--- config.mk ---
export PLATFORM = asap7
export DESIGN_NAME = rr_sel_arbiter
export DESIGN_NICKNAME = d
export VERILOG_FILES = /design/src/rtl/rr_sel_arbiter.sv
export SDC_FILE = /design/constraint.sdc
export NUM_CORES = 1
export LEC_CHECK = 0
export ABC_AREA = 1
export ABC_CLOCK_PERIOD_IN_PS = 410
export BUFFER_PORTS_ARGS = -buffer_cell BUFx2_ASAP7_75t_R
export CORE_UTILIZATION = 61
export CORNER = BC
export DETAILED_ROUTE_END_ITERATION = 10
export PLACE_DENSITY = 0.86
export SLEW_MARGIN = 10
export SYNTH_ARGS = -nofsm -noshare
export SYNTH_HDL_FRONTEND = slang
export SYNTH_SLANG_ARGS = --single-unit
export TNS_END_PERCENT = 20
--- constraint.sdc ---
# times in ps, capacitances in fF
create_clock -name clk -period 410 [get_ports clk]
set_input_delay 20.5 -clock clk [delete_from_list [all_inputs] [get_ports clk]]
set_output_delay 20.5 -clock clk [all_outputs]
set_load 2 [all_outputs]
--- src/rtl/rr_sel_arbiter.sv ---
// Round-robin 4-channel arbiter producing a registered, glitch-free select for a
// downstream 4:1 data mux. Grants are bounded to HOLD_MAX cycles before rotation.
//
// state | meaning
// ------+-----------------------------------------------------------
// IDLE  | no grant active; arbitrate from ptr when any req is seen
// GRANT | channel sel owns the mux; release on done, req drop or hold limit
module rr_sel_arbiter #(
    parameter int unsigned HOLD_MAX = 4
) (
    input  logic       clk,
    input  logic       rst_n,
    input  logic [3:0] req,
    input  logic       done,
    output logic [1:0] sel,
    output logic [3:0] gnt,
    output logic       gnt_valid,
    output logic [3:0] hold_cnt
);

    typedef enum logic {IDLE, GRANT} state_t;

    localparam logic [3:0] HOLD_LAST = 4'(HOLD_MAX - 1);

    state_t     state, state_n;
    logic [1:0] ptr, ptr_n;
    logic [1:0] sel_n;
    logic [3:0] gnt_n;
    logic       valid_n;
    logic [3:0] hold_n;

    logic [1:0] base;
    logic [7:0] req_dbl;
    logic [3:0] req_rot;
    logic [1:0] offset;
    logic [1:0] win;
    logic       win_ok;
    logic       release_c;

    // Scan base is ptr from IDLE, or the post-release pointer when rotating.
    assign base    = (state == IDLE) ? ptr : sel + 2'd1;
    assign req_dbl = {req, req} >> base;
    assign req_rot = req_dbl[3:0];

    always_comb begin
        offset = 2'd0;
        win_ok = 1'b1;
        casez (req_rot)
            4'b???1: offset = 2'd0;
            4'b??10: offset = 2'd1;
            4'b?100: offset = 2'd2;
            4'b1000: offset = 2'd3;
            default: win_ok = 1'b0;
        endcase
    end

    assign win       = base + offset;
    assign release_c = done | ~req[sel] | (hold_cnt == HOLD_LAST);

    always_comb begin
        state_n = state;
        ptr_n   = ptr;
        sel_n   = sel;
        valid_n = gnt_valid;
        hold_n  = hold_cnt;
        case (state)
            IDLE: begin
                valid_n = 1'b0;
                hold_n  = 4'd0;
                if (win_ok) begin
                    state_n = GRANT;
                    sel_n   = win;
                    valid_n = 1'b1;
                end
            end
            GRANT: begin
                if (release_c) begin
                    ptr_n  = sel + 2'd1;
                    hold_n = 4'd0;
                    if (win_ok) begin
                        sel_n = win;
                    end else begin
                        state_n = IDLE;
                        valid_n = 1'b0;
                    end
                end else begin
                    hold_n = hold_cnt + 4'd1;
                end
            end
            default: begin
                state_n = IDLE;
                valid_n = 1'b0;
                hold_n  = 4'd0;
            end
        endcase
        gnt_n = valid_n ? (4'b0001 << sel_n) : 4'b0000;
    end

    always_ff @(posedge clk or negedge rst_n) begin
        if (!rst_n) begin
            state     <= IDLE;
            ptr       <= 2'd0;
            sel       <= 2'd0;
            gnt       <= 4'b0000;
            gnt_valid <= 1'b0;
            hold_cnt  <= 4'd0;
        end else begin
            state     <= state_n;
            ptr       <= ptr_n;
            sel       <= sel_n;
            gnt       <= gnt_n;
            gnt_valid <= valid_n;
            hold_cnt  <= hold_n;
        end
    end

endmodule

--- asap7_excerpts/config.mk ---
# Some lines of asap7/config.mk
# A value set with ?= is a default, which the design's own settings replace.
export DONT_USE_CELLS          = *x1p*_ASAP7* *xp*_ASAP7*
export DONT_USE_CELLS          += SDF* ICG*
export IO_PLACER_H             ?= M4
export IO_PLACER_V             ?= M5
export MIN_ROUTING_LAYER       ?= M2
export MIN_CLK_ROUTING_LAYER   ?= M4
export MAX_ROUTING_LAYER       ?= M7
--- asap7_excerpts/tech.lef ---
# Some lines of asap7/lef/asap7_tech_1x_201209.lef
LAYER M1
  TYPE ROUTING ;
  DIRECTION VERTICAL ;
  PITCH 0.036 ;
  WIDTH 0.018 ;
END M1
LAYER M2
  TYPE ROUTING ;
  DIRECTION HORIZONTAL ;
  WIDTH 0.018 ;
  PITCH 0.045 0.036 ;
END M2
LAYER M3
  TYPE ROUTING ;
  DIRECTION VERTICAL ;
  PITCH 0.036 ;
  WIDTH 0.018 ;
END M3
LAYER M4
  TYPE ROUTING ;
  DIRECTION HORIZONTAL ;
  PITCH 0.048 ;
  WIDTH 0.024 ;
END M4
LAYER M5
  TYPE ROUTING ;
  DIRECTION VERTICAL ;
  PITCH 0.048 ;
  WIDTH 0.024 ;
END M5
LAYER M6
  TYPE ROUTING ;
  DIRECTION HORIZONTAL ;
  PITCH 0.064 ;
  WIDTH 0.032 ;
END M6
LAYER M7
  TYPE ROUTING ;
  DIRECTION VERTICAL ;
  PITCH 0.064 ;
  WIDTH 0.032 ;
  TYPE ROUTING ;
  DIRECTION VERTICAL ;
END M7
# Some lines of asap7/lef/asap7sc7p5t_28_R_1x_220121a.lef
SITE asap7sc7p5t
  CLASS CORE ;
  SIZE 0.054 BY 0.270 ;
END asap7sc7p5t
--- asap7_excerpts/setRC.tcl ---
# Some lines of asap7/setRC.tcl
# Resistance in kohm and capacitance in fF, per um of wire. Final timing uses extracted values instead.
set_layer_rc -layer M2 -resistance 4.62311E-02 -capacitance 1.84542E-01
set_layer_rc -layer M3 -resistance 3.63251E-02 -capacitance 1.53955E-01
set_layer_rc -layer M4 -resistance 2.03083E-02 -capacitance 1.89434E-01
set_layer_rc -layer M5 -resistance 1.93005E-02 -capacitance 1.71593E-01
set_layer_rc -layer M6 -resistance 1.18619E-02 -capacitance 1.76146E-01
set_layer_rc -layer M7 -resistance 1.25311E-02 -capacitance 1.47030E-01
set_wire_rc -signal -resistance 3.23151E-02 -capacitance 1.73323E-01
set_wire_rc -clock -resistance 5.13971E-02 -capacitance 1.44549E-01
--- asap7_excerpts/cells.lib ---
/* Excerpt of the cell library that the flow read, with its values unchanged. It holds, for a
   selection of cell families, the type with the most total area after synthesis (run 1). It also
   covers part of the worst setup path after synthesis (run 1). Delay tables are given for some arcs
   of that path. All files have the units and conditions of the first. Other cells, attributes and
   tables are omitted. */
/* asap7/lib/NLDM/asap7sc7p5t_AO_RVT_FF_nldm_211120.lib.gz */
library (asap7sc7p5t_AO_RVT_FF_nldm_211120) {
  delay_model : table_lookup;
  capacitive_load_unit (1,ff);
  leakage_power_unit : "1pW";
  time_unit : "1ps";
  voltage_unit : "1V";
  nom_temperature : 0;
  nom_voltage : 0.77;
  operating_conditions (PVT_0P77V_0C) {
    process : 1;
    temperature : 0;
    voltage : 0.77;
  }
  cell (AOI21x1_ASAP7_75t_R) {
    area : 0.11664;
    leakage_power () {
      value : 80.7926;
    }
    pin (Y) {
      direction : output;
      function : "(!A1 * !B) + (!A2 * !B)";
    }
    pin (A1) {
      direction : input;
      capacitance : 1.23979;
    }
    pin (A2) {
      direction : input;
      capacitance : 1.08977;
    }
    pin (B) {
      direction : input;
      capacitance : 1.24162;
    }
  }
}
/* asap7/lib/NLDM/asap7sc7p5t_INVBUF_RVT_FF_nldm_220122.lib.gz */
library (asap7sc7p5t_INVBUF_RVT_FF_nldm_211120) {
  lu_table_template (delay_template_7x7_x1) {
    variable_1 : input_net_transition;
    variable_2 : total_output_net_capacitance;
  }
  cell (INVx1_ASAP7_75t_R) {
    area : 0.04374;
    leakage_power () {
      value : 32.6162;
    }
    pin (Y) {
      direction : output;
      function : "!A";
      timing () {
        related_pin : "A";
        timing_sense : negative_unate;
        timing_type : combinational;
        cell_rise (delay_template_7x7_x1) {
          index_1 ("5, 10, 20, 40, 80, 160, 320");
          index_2 ("0.72, 1.44, 2.88, 5.76, 11.52, 23.04, 46.08");
          values ( \
            "5.14806, 7.10554, 10.9386, 18.4988, 33.611, 63.8098, 124.057", \
            "6.61307, 8.77241, 12.5882, 20.1878, 35.2695, 65.3812, 125.717", \
            "8.68634, 11.5546, 16.0743, 23.6779, 38.7117, 68.7532, 129.057", \
            "11.5826, 15.3862, 21.4407, 30.6086, 45.8807, 76.0423, 136.01", \
            "15.5679, 20.7902, 28.861, 41.2033, 59.6935, 89.9615, 149.886", \
            "21.3729, 28.3053, 39.0587, 55.8996, 80.5968, 117.616, 178.899", \
            "30.1036, 39.2435, 53.6985, 75.924, 109.691, 159.007, 233.942" \
          );
        }
      }
    }
    pin (A) {
      direction : input;
      capacitance : 0.683716;
    }
  }
}
/* asap7/lib/NLDM/asap7sc7p5t_OA_RVT_FF_nldm_211120.lib.gz */
library (asap7sc7p5t_OA_RVT_FF_nldm_211120) {
  cell (OAI21x1_ASAP7_75t_R) {
    area : 0.11664;
    leakage_power () {
      value : 91.5746;
    }
    pin (Y) {
      direction : output;
      function : "(!A1 * !A2) + (!B)";
    }
    pin (A1) {
      direction : input;
      capacitance : 1.23921;
    }
    pin (A2) {
      direction : input;
      capacitance : 1.07892;
    }
    pin (B) {
      direction : input;
      capacitance : 1.37889;
    }
  }
}
/* asap7/lib/NLDM/asap7sc7p5t_SIMPLE_RVT_FF_nldm_211120.lib.gz */
library (asap7sc7p5t_SIMPLE_RVT_FF_nldm_250407) {
  lu_table_template (delay_template_7x7) {
    variable_1 : input_net_transition;
    variable_2 : total_output_net_capacitance;
  }
  cell (NAND2x2_ASAP7_75t_R) {
    area : 0.1458;
    cell_leakage_power : 146.047;
    leakage_power () {
      value : 146.047;
    }
    pin (Y) {
      direction : output;
      function : "(!A) + (!B)";
      timing () {
        related_pin : "B";
        timing_sense : negative_unate;
        timing_type : combinational;
        cell_rise (delay_template_7x7) {
          index_1 ("5, 10, 20, 40, 80, 160, 320");
          index_2 ("1.44, 2.88, 5.76, 11.52, 23.04, 46.08, 92.16");
          values ( \
            "6.34255, 8.44249, 12.4331, 20.1678, 35.4578, 65.9191, 126.773", \
            "7.92297, 10.0419, 14.0515, 21.8378, 37.182, 67.673, 128.519", \
            "10.1703, 12.9648, 17.418, 25.23, 40.6147, 71.1516, 132.055", \
            "13.4707, 17.103, 22.9483, 32.1045, 47.5638, 78.1597, 139.102", \
            "18.4065, 23.1983, 30.8732, 42.9056, 61.3501, 92.3147, 153.208", \
            "26.0384, 32.2279, 42.4121, 58.3301, 82.613, 119.963, 181.664", \
            "38.362, 46.5426, 59.8287, 80.7345, 113.105, 162.384, 237.035" \
          );
        }
      }
    }
    pin (A) {
      direction : input;
      capacitance : 2.09909;
    }
    pin (B) {
      direction : input;
      capacitance : 2.22176;
    }
  }
}
/* asap7/lib/NLDM/asap7sc7p5t_SEQ_RVT_FF_nldm_220123.lib */
library (asap7sc7p5t_SEQ_RVT_FF_nldm_220123) {
  lu_table_template (delay_template_7x7) {
    variable_1 : input_net_transition;
    variable_2 : total_output_net_capacitance;
  }
  cell (DFFASRHQNx1_ASAP7_75t_R) {
    area : 0.37908;
    leakage_power () {
      value : 190.671;
    }
    pin (QN) {
      direction : output;
      function : "IQN";
      timing () {
        related_pin : "CLK";
        timing_sense : non_unate;
        timing_type : rising_edge;
        cell_fall (delay_template_7x7) {
          index_1 ("5, 10, 20, 40, 80, 160, 320");
          index_2 ("0.72, 1.44, 2.88, 5.76, 11.52, 23.04, 46.08");
          values ( \
            "36.5224, 40.4407, 46.7566, 56.3899, 71.9257, 99.6584, 153.253", \
            "38.0546, 41.9779, 48.2945, 57.9249, 73.4601, 101.169, 154.744", \
            "40.8568, 44.7739, 51.0991, 60.73, 76.2625, 103.966, 157.508", \
            "45.0069, 48.9207, 55.2367, 64.8754, 80.4174, 108.155, 161.747", \
            "50.5199, 54.4289, 60.7485, 70.3828, 85.9414, 113.695, 167.257", \
            "57.7569, 61.6462, 67.9493, 77.5765, 93.1119, 120.851, 174.49", \
            "66.8251, 70.6945, 76.9778, 86.5942, 102.135, 129.85, 183.41" \
          );
        }
      }
    }
    pin (CLK) {
      direction : input;
      capacitance : 0.503152;
    }
    pin (D) {
      direction : input;
      capacitance : 0.623429;
    }
    pin (RESETN) {
      direction : input;
      capacitance : 0.802909;
    }
    pin (SETN) {
      direction : input;
      capacitance : 1.16446;
    }
    ff (IQN,IQNN) {
      clear : "!SETN";
      clocked_on : "CLK";
      next_state : "!D";
      preset : "!RESETN";
    }
  }
}
# --- After elaboration in Yosys (flattened, before gate mapping) ---
# Cells that the tools add are included.
# Widths: inputs -> output; s select.
op_classes:
  add_sub_neg: 3
  mul: 0
  div: 0
  order_cmp: 1
  n_eq_ne: 4
  n_shift: 2
  muxes: 17
  n_bitwise: 4
  reduce_logical: 2
op_table:
  columns: ["cell", "count"]
  rows:
  - ["$mux 4", 2]
  - ["$pmux 4 s2", 1]
  - ["$shr 8x2->4", 1]
  - ["$mux 1", 6]
  - ["$mux 2", 3]
  - ["$pmux 2 s3", 1]
  - ["$add 4x1->4 const B", 1]
  - ["$eq 4x2->1 const B", 1]
  - ["$eq 4x4->1 const B", 1]
  - ["$pmux 1 s2", 2]
  - ["$pmux 2 s2", 1]
  - ["$reduce_or 4->1", 1]
  - ["$shl 1x2->4 const A", 1]
  - ["$eq 3x3->1 const B", 1]
  - ["$lt 2x3->1 const B", 1]
  - ["$add 2x1->2 const B", 1]
  - ["$add 2x2->2", 1]
  - ["$bmux 1 s2", 1]
  - ["$eq 2x2->1 const B", 1]
  - ["$not 1->1", 2]
  - ["$or 1x1->1", 2]
  - ["$reduce_and 2->1", 1]
word_totals:
  register_bits: 14
  latchBits: 0
  mem_bits_rw: 0
  mem_bits_ro: 0
  output_inout_bits: 11
  wordCells: 39
  memories: 0

# --- Longest topological paths before layout ---
# Gate-level depths: netlist (run 1).
depth:
  ltp_word: 11
  mapped_depth: 14
  mapped_depth_nobuf: 13

# --- Worst setup path after synthesis (run 1) ---
# No wires, ideal clock.
synth_timing:
  kind: "reg-to-reg"
  from: "reg sel[0]"
  to: "reg gnt[2]"
  setup_ps: 15.1
  arrival_ps: 224.6
  setup_slack_ps: 170.3
  path_stages_with_launch: 13
  path_buffers: 1
  period_less_slack_ps: 239.7
  path_cell_list: "DFFASRHQNx1 -> BUFx6f -> XOR2x1 -> AOI21x1 -> OAI21x1 -> NAND2x2 -> OAI21x1 -> NAND3x1 -> XOR2x2 -> NOR2x2 -> INVx1 -> NAND2x1 -> AOI21x1"
synth_between:
  elab_chain_cells: 11
synth_rtl:
  columns: ["item", "line_no", "rtl"]
  rows:
  - ["start, declared", "15", "output logic [1:0] sel,"]
  - ["start signal, assigned", "110", "sel <= sel_n;"]
  - ["$add 2x1->2", "41", "assign base = (state == IDLE) ? ptr : sel + 2'd1;"]
  - ["$mux 2", "41", null]
  - ["$shr 8x2->4", "42", "assign req_dbl = {req, req} >> base;"]
  - ["$eq 4x4->1, or another cell as far along", "48", "casez (req_rot)"]
  - ["$pmux 2 s3 / $reduce_or 4->1 (equally long branches)", null, null]
  - ["$add 2x2->2 / $mux 1 (equally long branches)", "57, 48", null]
  - ["$mux 2", "70, 80", null]
  - ["$mux 2", "77", "if (release_c) begin"]
  - ["$pmux 2 s2", "66", "case (state)"]
  - ["$shl 1x2->4", "96", "gnt_n = valid_n ? (4'b0001 << sel_n) : 4'b0000;"]
  - ["$mux 4 (*)", "96", null]
  - ["named net gnt_n[2]", "28", "logic [3:0] gnt_n;"]
  - ["end signal, assigned", "111", "gnt <= gnt_n;"]
  - ["end, declared", "16", "output logic [3:0] gnt,"]
# The timed path passes the listed nets; every way through them passes the cells marked *. The select of a mux whose other input is x is not followed.
# A chain may end at the register's enable or synchronous reset.

# --- Worst setup path in the final report (run 1) ---
layout_timing:
  from: "reg sel[0]"
  to: "reg gnt[3]"
# Same word-level chain as after synthesis.

# --- The excerpt's cells in the synthesized netlist (run 1) ---
synth_cells_by_type:
  columns: ["cell_type", "count", "total_area_um2"]
  rows:
  - ["DFFASRHQNx1", 14, 5.307]
  - ["AOI21x1", 15, 1.750]
  - ["OAI21x1", 10, 1.166]
  - ["NAND2x2", 7, 1.021]
  - ["INVx1", 22, 0.962]
  - ["other types (19)", 55, 5.817]
  - ["total", 123, 16.023]

# --- Worst setup path after synthesis (run 1), arc by arc ---
# No wires, ideal clock.
synth_launch:
  kind: "reg-to-reg"
  launch_clk_at_ps: 0.0
synth_path_arcs:
  columns: ["cell_type", "arc", "edges", "in_slew_ps", "fanout", "load_fF", "cell_delay_ps"]
  rows:
  - ["DFFASRHQNx1", "CLK->QN", "rise->fall", 0.0, 1, 1.33, 38.3]
  - ["BUFx6f", "A->Y", "fall->fall", 18.3, 8, 10.76, 19.9]
  - ["XOR2x1", "A->Y", "fall->fall", 12.8, 2, 1.70, 19.7]
  - ["AOI21x1", "A2->Y", "fall->rise", 18.9, 5, 5.85, 24.1]
  - ["OAI21x1", "B->Y", "rise->fall", 39.4, 1, 2.22, 17.2]
  - ["NAND2x2", "B->Y", "fall->rise", 21.4, 2, 2.46, 12.4]
  - ["OAI21x1", "B->Y", "rise->fall", 15.6, 2, 1.97, 11.9]
  - ["NAND3x1", "A->Y", "fall->rise", 15.2, 2, 1.84, 13.6]
  - ["XOR2x2", "A->Y", "rise->rise", 24.0, 2, 3.32, 31.6]
  - ["NOR2x2", "B->Y", "rise->fall", 14.9, 2, 1.91, 8.8]
  - ["INVx1", "A->Y", "fall->rise", 11.4, 1, 1.08, 8.0]
  - ["NAND2x1", "A->Y", "rise->fall", 9.8, 2, 2.18, 9.7]
  - ["AOI21x1", "A2->Y", "fall->rise", 14.7, 1, 0.62, 9.3]
synth_path_end:
  arrival_ps: 224.6
  required_time_ps: 394.9
  setup_slack_ps: 170.3

==> results of run 1 <==
-- worst register-to-register path: cells and delay by family (launching register included) --
family          cells  stage delay (ps)
buf+inv             1                8
simple gates        4               49
xor+xnor            2               60
compound gates      4               70
flops               1               75
-- worst max path at each step --
| stage | depth (start not counted) | startpoint | slack [ps] | end |
|---|---|---|---|---|
| 2_1_floorplan | 12 | sel[0]$_DFF_PN0_ | 170 | gnt[2]$_DFF_PN0_ |
| 3_3_place_gp | 11 | sel[0]$_DFF_PN0_ | 142 | gnt[3]$_DFF_PN0_ |
| 3_5_place_dp | 11 | sel[0]$_DFF_PN0_ | 139 | gnt[2]$_DFF_PN0_ |
| 4_1_cts | 11 | sel[0]$_DFF_PN0_ | 136 | gnt[2]$_DFF_PN0_ |
| 5_1_grt | 11 | sel[0]$_DFF_PN0_ | 126 | gnt[3]$_DFF_PN0_ |
| 6_report | 11 | sel[0]$_DFF_PN0_ | 134 | gnt[3]$_DFF_PN0_ |
-- sequential cells by signal, summed over array words and instances, names as in the netlist --
signal and flops:
sel 2, ptr 2, state 1, hold_cnt 4, gnt_valid 1, gnt 4
-- placed cells by master, fill, tap and decap left out, types with 2 or more instances in the layout --
cell                     instances
OAI21x1_ASAP7_75t_R             10
TIEHIx1_ASAP7_75t_R             14
BUFx2_ASAP7_75t_R               21
NOR2x2_ASAP7_75t_R               2
INVx5_ASAP7_75t_R                2
DFFASRHQNx1_ASAP7_75t_R         14
AND3x1_ASAP7_75t_R               3
NOR2x1_ASAP7_75t_R              11
INVx1_ASAP7_75t_R               22
AND2x2_ASAP7_75t_R               3
AO21x1_ASAP7_75t_R               7
NAND2x2_ASAP7_75t_R              7
AOI21x1_ASAP7_75t_R             15
XOR2x2_ASAP7_75t_R               5
OA21x2_ASAP7_75t_R               2
NAND2x1_ASAP7_75t_R              9
-- layout make-up --
type | instances | share of cell area [%]
multi-input combinational | 80 | 47.7
tap | 36 | 5.53
tie | 14 | 3.23
sequential | 14 | 28.0
timing repair buffer | 18 | 6.92
inverter | 25 | 6.53
clock buffer | 4 | 2.08
-- Yosys cell counts --
cell and count:
INVx1_ASAP7_75t_R 22, AOI21x1_ASAP7_75t_R 15, DFFASRHQNx1_ASAP7_75t_R 14, NOR2x1_ASAP7_75t_R 11, OAI21x1_ASAP7_75t_R 10, NAND2x1_ASAP7_75t_R 9, AO21x1_ASAP7_75t_R 7, NAND2x2_ASAP7_75t_R 7
XOR2x2_ASAP7_75t_R 5, AND2x2_ASAP7_75t_R 3, AND3x1_ASAP7_75t_R 3, BUFx6f_ASAP7_75t_R 2, INVx5_ASAP7_75t_R 2, NOR2x2_ASAP7_75t_R 2, OA21x2_ASAP7_75t_R 2, AND2x4_ASAP7_75t_R 1
AND3x2_ASAP7_75t_R 1, AOI211x1_ASAP7_75t_R 1, BUFx3_ASAP7_75t_R 1, INVx3_ASAP7_75t_R 1, NAND3x1_ASAP7_75t_R 1, TIEHIx1_ASAP7_75t_R 1, XNOR2x1_ASAP7_75t_R 1, XOR2x1_ASAP7_75t_R 1
-- stage by stage --
stage                     setup WS (ps)  cell area [µm²]  hold WS [ps]  utilization, %
final                               134             19.0          2.34            76.9
after global routing                126             19.0          2.43            76.9
after CTS                           136             19.0          3.30            76.9
after detailed placement            139             18.5          24.6            75.0
after global placement              142             18.5          24.7            75.0
after floorplan                     170             16.6          3.60               -
-- cells by family after synthesis --
family          share of synthesized area, %
other cells                            0.273
buf+inv                                 10.1
simple gates                            24.9
xor+xnor                                7.19
compound gates                          24.4
flops                                   33.1
-- per-layer routing --
metal / share of wire (%) / vias up / GRT usage, %
M5: 5.9 / 0 / 3.07
M1: - / 427 / -
M6: 0 / 0 / 0
M7: 0 / - / 0
M2: 36 / 543 / 13.3
M4: 5.9 / 16 / 1.34
M3: 52 / 49 / 15.0
==> impl_summary.md, run 1 <==
Synthesis
For this run, the number of Yosys warnings is 1. For this run, the register share of the synthesized area comes to 33.1%. The share of Yosys cell area claimed by the top area cell type is 33.1%.

The gate count of the mapped netlist is around 120. In this run the cell area of the synthesized design comes to 16.0 µm². The average instance in the mapped netlist occupies 0.130 µm². The number of synthesized register bits is 14. Sorting the synthesized cells by area gives the leading types as DFFASRHQNx1_ASAP7_75t_R 33%, AOI21x1_ASAP7_75t_R 11%, OAI21x1_ASAP7_75t_R 7.3%, NAND2x2_ASAP7_75t_R 6.4%, INVx1_ASAP7_75t_R 6.0%. The largest area contributor in the netlist is DFFASRHQNx1_ASAP7_75t_R. The count of unique library cells instantiated by Yosys is 24.

Setup path
By startpoint and endpoint, the worst setup path is classified as reg2reg. The startpoint kind of the worst setup timing path is a flip-flop. The critical path goes through XNOR2x1, AOI21x1, OAI21x1, NAND2x2, OAI21x1, NAND3x1, XOR2x2, NOR2x2, INVx1, NAND2x1, AOI21x1. The worst register-to-register path begins at sel[0]$_DFF_PN0_. The worst setup path is captured at a flip-flop. In this design, the stage delay of the slowest critical-path cell is 75 ps.

Data on the critical path is required at its endpoint by 427 ps. The endpoint of the lowest-slack register-to-register path is gnt[3]$_DFF_PN0_. The signal arrival time at the worst endpoint is 294 ps. For this design, the slowest cell found on the critical path is DFFASRHQNx1_ASAP7_75t_R. Setup slack on the worst reg-to-reg path comes out at 134 ps.

The depth of the worst register-to-register path is 11. The largest fanout on the critical path is 8. The kind of cell with the highest combined delay on the critical path is flip-flops. The count of buffering cells on the critical path with inverters included is 1.

Clocking
The deepest level of the CTS H-tree is 1. Buffers inserted during clock tree synthesis total 3. The clock transition at the registers of the reported paths is about 18 ps. The maximum number of buffers from clock root to sink is 2. In this run, post-CTS repair resized a total of 0 instances. The hold-fix buffer count after cts is 1. The number of clock sinks is 14.

Clock latency on the worst-skew pair, taken at its later pin, is 31 ps. The clock root buffer master is BUFx2_ASAP7_75t_R. The clock tree from TritonCTS is done. The post-CTS setup-driven buffer insertion count is 0.

Floorplanning
The die covers 50.8 µm². The die is 7.13 µm tall. During I/O placement, the number of pins put on the boundary was 18.

The effective utilization at floorplan is 65.0%. The floorplan step set the die width to 7.13 µm. The floorplan row count is 18. The area of the core is 24.7 µm².

Timing
In the final timing run, aggregate negative setup slack is 0 ps. The time the final worst path needs with I/O delays and setup is 276 ps. At the pin with the least slew margin, the transition time is between 70 and 80 ps. Static timing analysis puts the maximum clock frequency at 3.62 GHz. The number of hold violations in the final report is 0.

On the final layout, the worst clock skew is 2.07 ps. Setup violations remaining at the end of the flow were counted as 0. Setup repair after global routing left no endpoint under its margin. The number of pins exceeding their max-slew limit in the final report is 0.

The portion of the clock cycle consumed by the worst path in the final layout is about two thirds. The worst-case headroom to the max-slew limit is 75.2%.

Drt
The wire length the detailed router placed on M2 is 85 µm. The number of routed nets with antenna violations is 0. The pre-antenna-repair detailed-routing pass consisted of 3 iterations. The violation count after the first detailed-routing iteration is 26. The remaining design rule violation count is 0. The wire length on M4 is 14 µm. The total number of vias is 1,035. In the detailed route, the total length drawn on M3 is 125 µm. After detailed routing, the average wire length per cell comes to 1.25 µm. The ratio of routed vias to standard cells is between 5 and 6. The total wire length is 239 µm.

Final layout
The ratio of cells with drive above 1 in the final layout is between 20% and 30%. The number of non-filler instances in the completed layout is 191. The net total in the final layout is 163.

The antenna cell count is 0. The post-synthesis to final-layout area growth is 18.4%. The fill cell total of the finished layout is 132. The area taken by flip-flops and latches is 5.31 µm².

The area of combinational cells with multiple inputs is about 9.1 µm².

Global route
The total global routing track utilization is 6.78%. The number of global-route vias before repair is 1,075. The first global-routing pass estimated between 400 and 500 µm of wire.

Entering global routing, the biggest net connects 15 pins. The leftover overflow at the end of global routing is 0.

Run
The tool flagged a number of max-cap violations equal to 0.

Place
Detailed placement finished with a half-perimeter wire length of 209 µm. The routability congestion estimate from global placement is 0.487. The count of buffers added on input and output ports is 17. The number of cells after detailed placement is 186.

Min path
The min-delay analysis places its worst path in the category in2async.

Status
The run finished with clean final reports.
Power of run 1 is not shown: default switching activity piles up to over one toggle a cycle in this logic, so the estimate is an artifact.
==> run 2: changes to the inputs <==
--- a/config.mk
+++ b/config.mk
@@ -5,13 +5,13 @@
 export SDC_FILE = /design/constraint.sdc
 export NUM_CORES = 1
 export LEC_CHECK = 0
-export ABC_AREA = 1
-export ABC_CLOCK_PERIOD_IN_PS = 410
+export ABC_AREA = 0
+export ABC_CLOCK_PERIOD_IN_PS = 270
 export BUFFER_PORTS_ARGS = -buffer_cell BUFx2_ASAP7_75t_R
-export CORE_UTILIZATION = 61
+export CORE_UTILIZATION = 56
 export CORNER = BC
 export DETAILED_ROUTE_END_ITERATION = 10
-export PLACE_DENSITY = 0.86
+export PLACE_DENSITY = 0.8
 export SLEW_MARGIN = 10
 export SYNTH_ARGS = -nofsm -noshare
 export SYNTH_HDL_FRONTEND = slang
==> constraint.sdc (replaced) <==
# times in ps, capacitances in fF
create_clock -name clk -period 270 [get_ports clk]
set_input_delay 13.5 -clock clk [delete_from_list [all_inputs] [get_ports clk]]
set_output_delay 13.5 -clock clk [all_outputs]
set_load 2 [all_outputs]
==> run 2 against run 1 <==
  * Worst setup slack worse by 88 ps
  * Die area down 3.4%
  * Critical path type unchanged
  * Area after synthesis down 12%
  * Register-to-register slack worse by 88 ps
  * Largest cell class unchanged
  * Highest routed layer unchanged
==> impl_summary.md, run 2 <==
Place
The number of port buffers is 17. At the end of routability-driven placement, the weighted congestion stood at between 0.5 and 0.6. The number of cells after detailed placement is 163. Before CTS, the worst setup slack after placement is approximately 47 ps. Once detailed placement completed, the half-perimeter wirelength came to ~190 µm.

Clocking
The clock transition at the registers of the reported paths is 17 ps. The insertion delay of the later-clocked pin in the worst-skew pair is roughly 30 ps. The number of clock buffers added by TritonCTS is 3. Gates resized during post-CTS repair numbered 0. For this design, the sink count on the clock tree is 14.

In this run the number of H-tree levels came out at 1. The clock tree from TritonCTS is done. The longest clock path from root to sink contains 2 buffers. The clock root buffer master is BUFx2_ASAP7_75t_R.

Synthesis
The post-synthesis async set-or-reset flop share is 100%. The average size of a mapped cell is 0.139 µm². The number of warnings printed during yosys synthesis is 1. The cell area after synthesis is between 10 and 15 µm². The share of synthesized area occupied by flip-flops and latches is 37.8%. By area the synthesized netlist is led by DFFASRHQNx1_ASAP7_75t_R 38%, NAND2x1_ASAP7_75t_R 5.0%, OA211x2_ASAP7_75t_R 5.0%, INVx1_ASAP7_75t_R 4.7%, AND2x2_ASAP7_75t_R 3.7%. Synthesis produced a netlist whose cell count is between 100 and 150. By count the netlist is led by 15 x INVx1_ASAP7_75t_R, 14 x DFFASRHQNx1_ASAP7_75t_R, 8 x NAND2x1_ASAP7_75t_R. The largest area contributor in the netlist is DFFASRHQNx1_ASAP7_75t_R. The share of Yosys cell area claimed by the top area cell type is 37.8%.

The leading register cell type out of synthesis is DFFASRHQNx1_ASAP7_75t_R. The dominant cell by count in the synthesized netlist is INVx1_ASAP7_75t_R. The number of synthesized register bits is 14.

The synthesized netlist contains 32 unique library cells.

Floorplanning
The effective utilization at floorplan is roughly three fifths. The overall die height is 7.00 µm. The die area is between 40 and 50 µm². The I/O pin count is 18.

The die outline width is 7.00 µm. The initialized floorplan defines 18 standard-cell rows. The area of the core is 24.1 µm².

Setup path
In this run the critical register-to-register path is captured at gnt[2]$_DFF_PN0_. The startpoint kind of the worst setup timing path is a flip-flop. The number of cells on the worst reg-to-reg path is 6. The critical path required time is 297 ps. The worst register-to-register path begins at sel[0]$_DFF_PN0_.

In this run the worst setup path terminates at gnt[2]$_DFF_PN0_. STA puts the critical path data arrival time at 251 ps. Setup slack on the worst reg-to-reg path comes out at 46 ps. The category of the most critical setup path is reg2reg. STA classifies the critical path endpoint as a flip-flop.

The critical path starts at sel[0]$_DFF_PN0_. The largest fanout on the critical path is 7.

Timing
The final sum of negative setup slack is 0 ps. Setup repair after global routing left no endpoint under its margin. Setup violations remaining at the end of the flow were counted as 0.

The setup clock skew after layout is 1.95 ps. The portion of the clock cycle consumed by the worst path in the final layout is 83.0%. The number of hold violations in the final report is 0. The post-layout worst setup margin is 45.8 ps. The number of pins exceeding their max-slew limit in the final report came to 0. For the pin with the worst max-slew slack, the measured transition is around 55 ps. The peak clock frequency supported by timing is between 4 and 5 GHz. The worst-case headroom to the max-slew limit is 82.7%. Hold timing on the final database bottoms out at a slack of 8.21 ps. The time the final worst path needs with I/O delays and setup is approximately 220 ps.

Run
Max-cap violations in this run came to 0.

Final layout
For this run, the post-layout net count is 141. Relative to the synthesized area, the layout overhead comes to 20.0%. The antenna cell count is 0.

In the layout the commonest cells are 22 x BUFx2_ASAP7_75t_R, 15 x INVx1_ASAP7_75t_R, 14 x DFFASRHQNx1_ASAP7_75t_R, 14 x TIEHIx1_ASAP7_75t_R, 8 x NAND2x1_ASAP7_75t_R. The number of non-filler instances in the completed layout is 168. In the final layout, the share of cells above drive strength 1 is 39.4%.

The most common library cell in the layout ignoring fill and taps is BUFx2_ASAP7_75t_R. The largest registers in the layout are gnt (4), hold_cnt (4).

Power and ir drop
The total power of the final layout is 0.000441 W. VDD sags by at most 0.00821 V. For this design the ratio of total power to cell area is around 26,000 nW/µm².

In this run the static leakage power is ~7.6 nW.

Min path
The min-delay analysis places its worst path in the category in2async.

Drt
The violation count after the first detailed-routing iteration is 25. Using the TritonRoute via totals, the vias-per-cell ratio works out to roughly 5.7. The number of routed nets with antenna violations is 0. The routed layout has roughly 960 vias.

Dividing the detail-routed wire length by the instance count gives 1.40 µm. The remaining design rule violation count is 0. The first detailed-routing pass took 2 iterations. Wires add up to 235 µm.

Global route
The leftover overflow at the end of global routing is 0. The first global-routing pass estimated 414 µm of wire. The largest net degree at the start of global routing is 15.

The number of global-route vias before repair came to 954. The total global routing track utilization is approximately 6.5%.

Status
The flow ran to the end, and the final reports show no timing, DRC or antenna violations.
## run 2: logic make-up after synthesis
group | count (synthesis) | synth area share (%)
buf+inv | 22 | 9.15
other cells | 1 | 0.312
simple gates | 32 | 23.0
flops | 14 | 37.8
compound gates | 29 | 26.2
xor+xnor | 3 | 3.53
## run 2: repair_timing
item                       4_1_cts  5_1_grt
hold endpoints to repair        14        0
setup buffers                    0        0
setup endpoints to repair        0        0
hold buffers                     2        0
## run 2: layout make-up
cell class                      instances  area (µm²)
Timing Repair Buffer                   20        1.47
Tie cell                               14       0.612
Tap cell                               36        1.05
Clock buffer                            3       0.219
Fill cell                             148        7.32
Sequential cell                        14        5.31
Multi-Input combinational cell         64        7.39
Inverter                               17       0.773
## run 2: worst min path at each step
stage,to,depth (start not counted)
2_1_floorplan,gnt[0]$_DFF_PN0_,0
3_3_place_gp,hold_cnt[2]$_DFF_PN0_,1
3_5_place_dp,hold_cnt[3]$_DFF_PN0_,1
4_1_cts,sel[0]$_DFF_PN0_,3
5_1_grt,hold_cnt[3]$_DFF_PN0_,3
6_report,state$_DFF_PN0_,3
## run 2: power breakdown
part / leakage (nW) / internal, W / switching (W)
registers: 1.55 / 0.000106 / 0.0000236
logic: 5.91 / 0.000130 / 0.000144
clock network: 0.130 / 0.0000151 / 0.0000236
total: 7.59 / 0.000250 / 0.000191
## run 2: critical path, cell delays in order, from the launching register on
cell                     delay, ps
DFFASRHQNx1_ASAP7_75t_R         64
XNOR2x1_ASAP7_75t_R             30
AO21x2_ASAP7_75t_R              25
AO221x1_ASAP7_75t_R             22
AO32x1_ASAP7_75t_R              28
OA21x2_ASAP7_75t_R              22
OA211x2_ASAP7_75t_R             27
## run 2: per-layer routing
metal	global-route usage (%)	routed length (µm)
M2	13.4	88
M6	0	0
M3	13.2	113
M4	2.02	22
M7	0	0
M5	3.45	10
## run 2: metrics by stage
step,util (%),cell area (µm²)
floorplan,-,14.6
global placement,68.2,16.5
detailed placement,68.2,16.5
CTS,69.7,16.8
global route,69.7,16.8
finish,69.7,16.8
No activity file was read; power rests on OpenSTA's default activity.
==> run 3: changes to the inputs <==
--- a/config.mk
+++ b/config.mk
@@ -5,13 +5,13 @@
 export SDC_FILE = /design/constraint.sdc
 export NUM_CORES = 1
 export LEC_CHECK = 0
-export ABC_AREA = 0
-export ABC_CLOCK_PERIOD_IN_PS = 270
+export ABC_AREA = 1
+export ABC_CLOCK_PERIOD_IN_PS = 230
 export BUFFER_PORTS_ARGS = -buffer_cell BUFx2_ASAP7_75t_R
-export CORE_UTILIZATION = 56
+export CORE_UTILIZATION = 57
 export CORNER = BC
 export DETAILED_ROUTE_END_ITERATION = 10
-export PLACE_DENSITY = 0.8
+export PLACE_DENSITY = 0.81
 export SLEW_MARGIN = 10
 export SYNTH_ARGS = -nofsm -noshare
 export SYNTH_HDL_FRONTEND = slang
==> constraint.sdc (replaced) <==
# times in ps, capacitances in fF
create_clock -name clk -period 230 [get_ports clk]
set_input_delay 11.5 -clock clk [delete_from_list [all_inputs] [get_ports clk]]
set_output_delay 11.5 -clock clk [all_outputs]
set_load 2 [all_outputs]
==> run 3 against run 2 <==
  * The flow now finishes with violations (negative setup slack)
  * First-iteration DRC count decreased by 64%
  * Global-route usage is 0.83 points higher
  * Sequential cell count is the same
  * Clock-buffer cell count is 1 higher
  * Via count grew 26%
  * Fmax decreased by 11%
  * Wire length is 28% higher
  * Worst setup slack worse by 68 ps
  * Critical path type unchanged
==> impl_summary.md, run 3 (same netlist as run 1, synthesis figures left out) <==
Timing
The portion of the clock cycle consumed by the worst path in the final layout is 110%. The number of pins exceeding their max-slew limit in the final report is 0. Setup slack on the critical path of the routed design comes to -22.5 ps. The time the final worst path needs with I/O delays and setup is between 200 and 300 ps. Setup violations remaining at the end of the flow were counted as 5. The smallest hold slack is 4.81 ps. The setup clock skew after layout is 1.92 ps. The number of hold violations in the final report is 0. At the pin with the least slew margin, the transition time is 46.2 ps. The peak clock frequency supported by timing is 3.96 GHz. Setup repair after global routing could not meet its margin everywhere. The worst pin sits at a relative slew slack of between 80% and 90%.

Setup path
The depth of the worst register-to-register path is 15. STA classifies the critical path startpoint as a flip-flop. STA puts the critical path data required time at 248 ps. The category of the most critical setup path is reg2reg. The critical path capture point is gnt[2]$_DFF_PN0_. The first element of the critical path is state$_DFF_PN0_. The startpoint identified for the worst register-to-register timing path is state$_DFF_PN0_. Data arrives at the worst endpoint at ~270 ps.

The endpoint type of the worst setup path is a flip-flop. The largest fanout on the critical path is 5. For flop-to-flop paths, the worst setup slack is -23 ps. The endpoint of the lowest-slack register-to-register path is gnt[2]$_DFF_PN0_.

Final layout
The post-layout instance area is 21.7 µm². The net total in the final layout is 189. The most common library cell in the layout ignoring fill and taps is BUFx2_ASAP7_75t_R. In the layout the commonest cells are 22 x BUFx2_ASAP7_75t_R, 20 x INVx1_ASAP7_75t_R, 19 x BUFx3_ASAP7_75t_R, 15 x AOI21x1_ASAP7_75t_R. Relative to the synthesized area, the layout overhead comes to 35.6%. The fill cell total of the finished layout is 132. Cells fill 80.8% of the core in the end. The number of antenna diodes in the final layout is 0. The largest registers in the layout are gnt (4), hold_cnt (4). The ratio of cells with drive above 1 in the final layout is 41.4%.

Global route
The total global routing track utilization is 7.36%. The global routing usage on M3 is 16.8%. In the global route stage, M2 resource usage came out at 14.9%.

The leftover overflow at the end of global routing is 0. The first-pass GRT wire length is 495 µm. Entering global routing, the biggest net connects 15 pins.

The number of global-route vias before repair was around 1,200. Global routing consumed, on the M4 layer, less than 1% of the routing resources. The layer carrying the most global-route usage is M3.

Clocking
The total CTS buffers is 3. Counting along the longest clock path gives a buffer depth of 2. The clock transition at the registers of the reported paths is 18 ps. The deepest level of the CTS H-tree is 1. The insertion delay of the later-clocked pin in the worst-skew pair is 31 ps.

The clock net in this run drives a total of 14 sinks. TritonCTS built the clock tree. Clock tree synthesis selected as its root buffer the cell BUFx2_ASAP7_75t_R.

Drt
Dividing the detail-routed wire length by the instance count gives around 1.4 µm. In this run, the number of DRC markers left after iteration 0 of detailed routing was 9. The remaining design rule violation count is 0. The total number of vias is 1,205. The first-pass detailed-route iteration total is 2. Once detail routing completed, the nets flagged for antenna violations numbered 0.

The wire length on M4 is 19 µm. The ratio of routed vias to standard cells is about 5.5. The wire length the detailed router placed on M2 is ~97 µm. Detailed routing placed a total of 168 µm of wire on M3. After detailed routing, the total wire length is 300 µm.

Min path
The class of the most critical hold timing path is in2async.

Run
Max-cap violations in this run came to 0.

Floorplanning
The area of the core is 26.9 µm². The overall die height is roughly 7.3 µm. The die covers around 53 µm². The initialized floorplan defines 19 standard-cell rows. The effective utilization at floorplan is 59.6%. 18 I/O pins were placed. The die is 7.30 µm wide.

Place
Detailed placement ended at an HPWL of 246 µm. The area after detailed placement is between 20 and 25 µm². The number of port buffers is 17. The congestion estimate from routability-driven global placement came to 0.495.

Status
The checks that failed: negative setup slack. The flow ran to the end, but the final reports show violations.
run 3: changes by cell type in the layout (fill, tap and decap cells not counted), moves of 5 or more:
cell                 delta
INVx1_ASAP7_75t_R       +5
NOR2x1_ASAP7_75t_R      +7
OAI21x1_ASAP7_75t_R     +7
BUFx6f_ASAP7_75t_R      +6
AOI21x1_ASAP7_75t_R    +12
BUFx3_ASAP7_75t_R      +18
OA211x2_ASAP7_75t_R     -6
NAND2x2_ASAP7_75t_R     +8
run 3: per-stage QoR:
stage                     setup TNS [ps]  std cells  worst slack, ps
final                              -99.2        219            -22.5
after detailed placement           -69.9        206            -18.2
after floorplan                    -29.8        136            -9.61
after global placement             -49.5        206            -12.8
after CTS                          -84.0        217            -19.4
after global routing                -140        219            -30.1
run 3: layout make-up:
cell class                      instances  area (µm²)  share of cell area (%)
Inverter                               25        1.27                    5.84
Sequential cell                        14        5.31                    24.4
Multi-Input combinational cell         80        9.11                    41.9
Timing Repair Buffer                   44        3.92                    18.1
Tap cell                               38        1.11                    5.10
Clock buffer                            4       0.394                    1.81
Tie cell                               14       0.612                    2.82
run 3: critical path, stage by stage, from the launching register on:
cell and delay (ps):
DFFASRHQNx1_ASAP7_75t_R 44, BUFx6f_ASAP7_75t_R 18, INVx5_ASAP7_75t_R 9, NAND2x2_ASAP7_75t_R 13, NAND2x2_ASAP7_75t_R 16, BUFx6f_ASAP7_75t_R 15, INVx3_ASAP7_75t_R 4, AO21x1_ASAP7_75t_R 15
AOI21x1_ASAP7_75t_R 15, AND2x4_ASAP7_75t_R 18, NAND2x2_ASAP7_75t_R 10, NAND2x2_ASAP7_75t_R 14, BUFx6f_ASAP7_75t_R 15, NAND2x2_ASAP7_75t_R 7, BUFx6f_ASAP7_75t_R 13, AOI21x1_ASAP7_75t_R 8
run 3: repair_timing:
item	4_1_cts	5_1_grt
hold buffers	2	0
gates resized for setup	2	1
setup endpoints to repair	5	6
setup buffers	5	2
endpoints found under the hold margin	14	0
pin swaps	10	8
run 3: metal layers:
layer | vias up | part of all wire (%)
M1 | 479 | -
M2 | 651 | 32
M3 | 58 | 56
M4 | 17 | 6.3
M5 | 0 | 5.0
M6 | 0 | 0
M7 | - | 0
run 3: worst min-delay path by stage:
stage / from / to / slack [ps] / cells after the start
after floorplan: rst_n / gnt[0]$_DFF_PN0_ / -5 / 0
after global placement: rst_n / ptr[1]$_DFFE_PN0P_ / 16 / 1
after detailed placement: rst_n / ptr[0]$_DFFE_PN0P_ / 16 / 1
after CTS: rst_n / hold_cnt[3]$_DFF_PN0_ / 6 / 3
after global routing: rst_n / hold_cnt[3]$_DFF_PN0_ / 5 / 3
final: rst_n / ptr[1]$_DFFE_PN0P_ / 5 / 3
Power of run 3 is left out for the same reason.
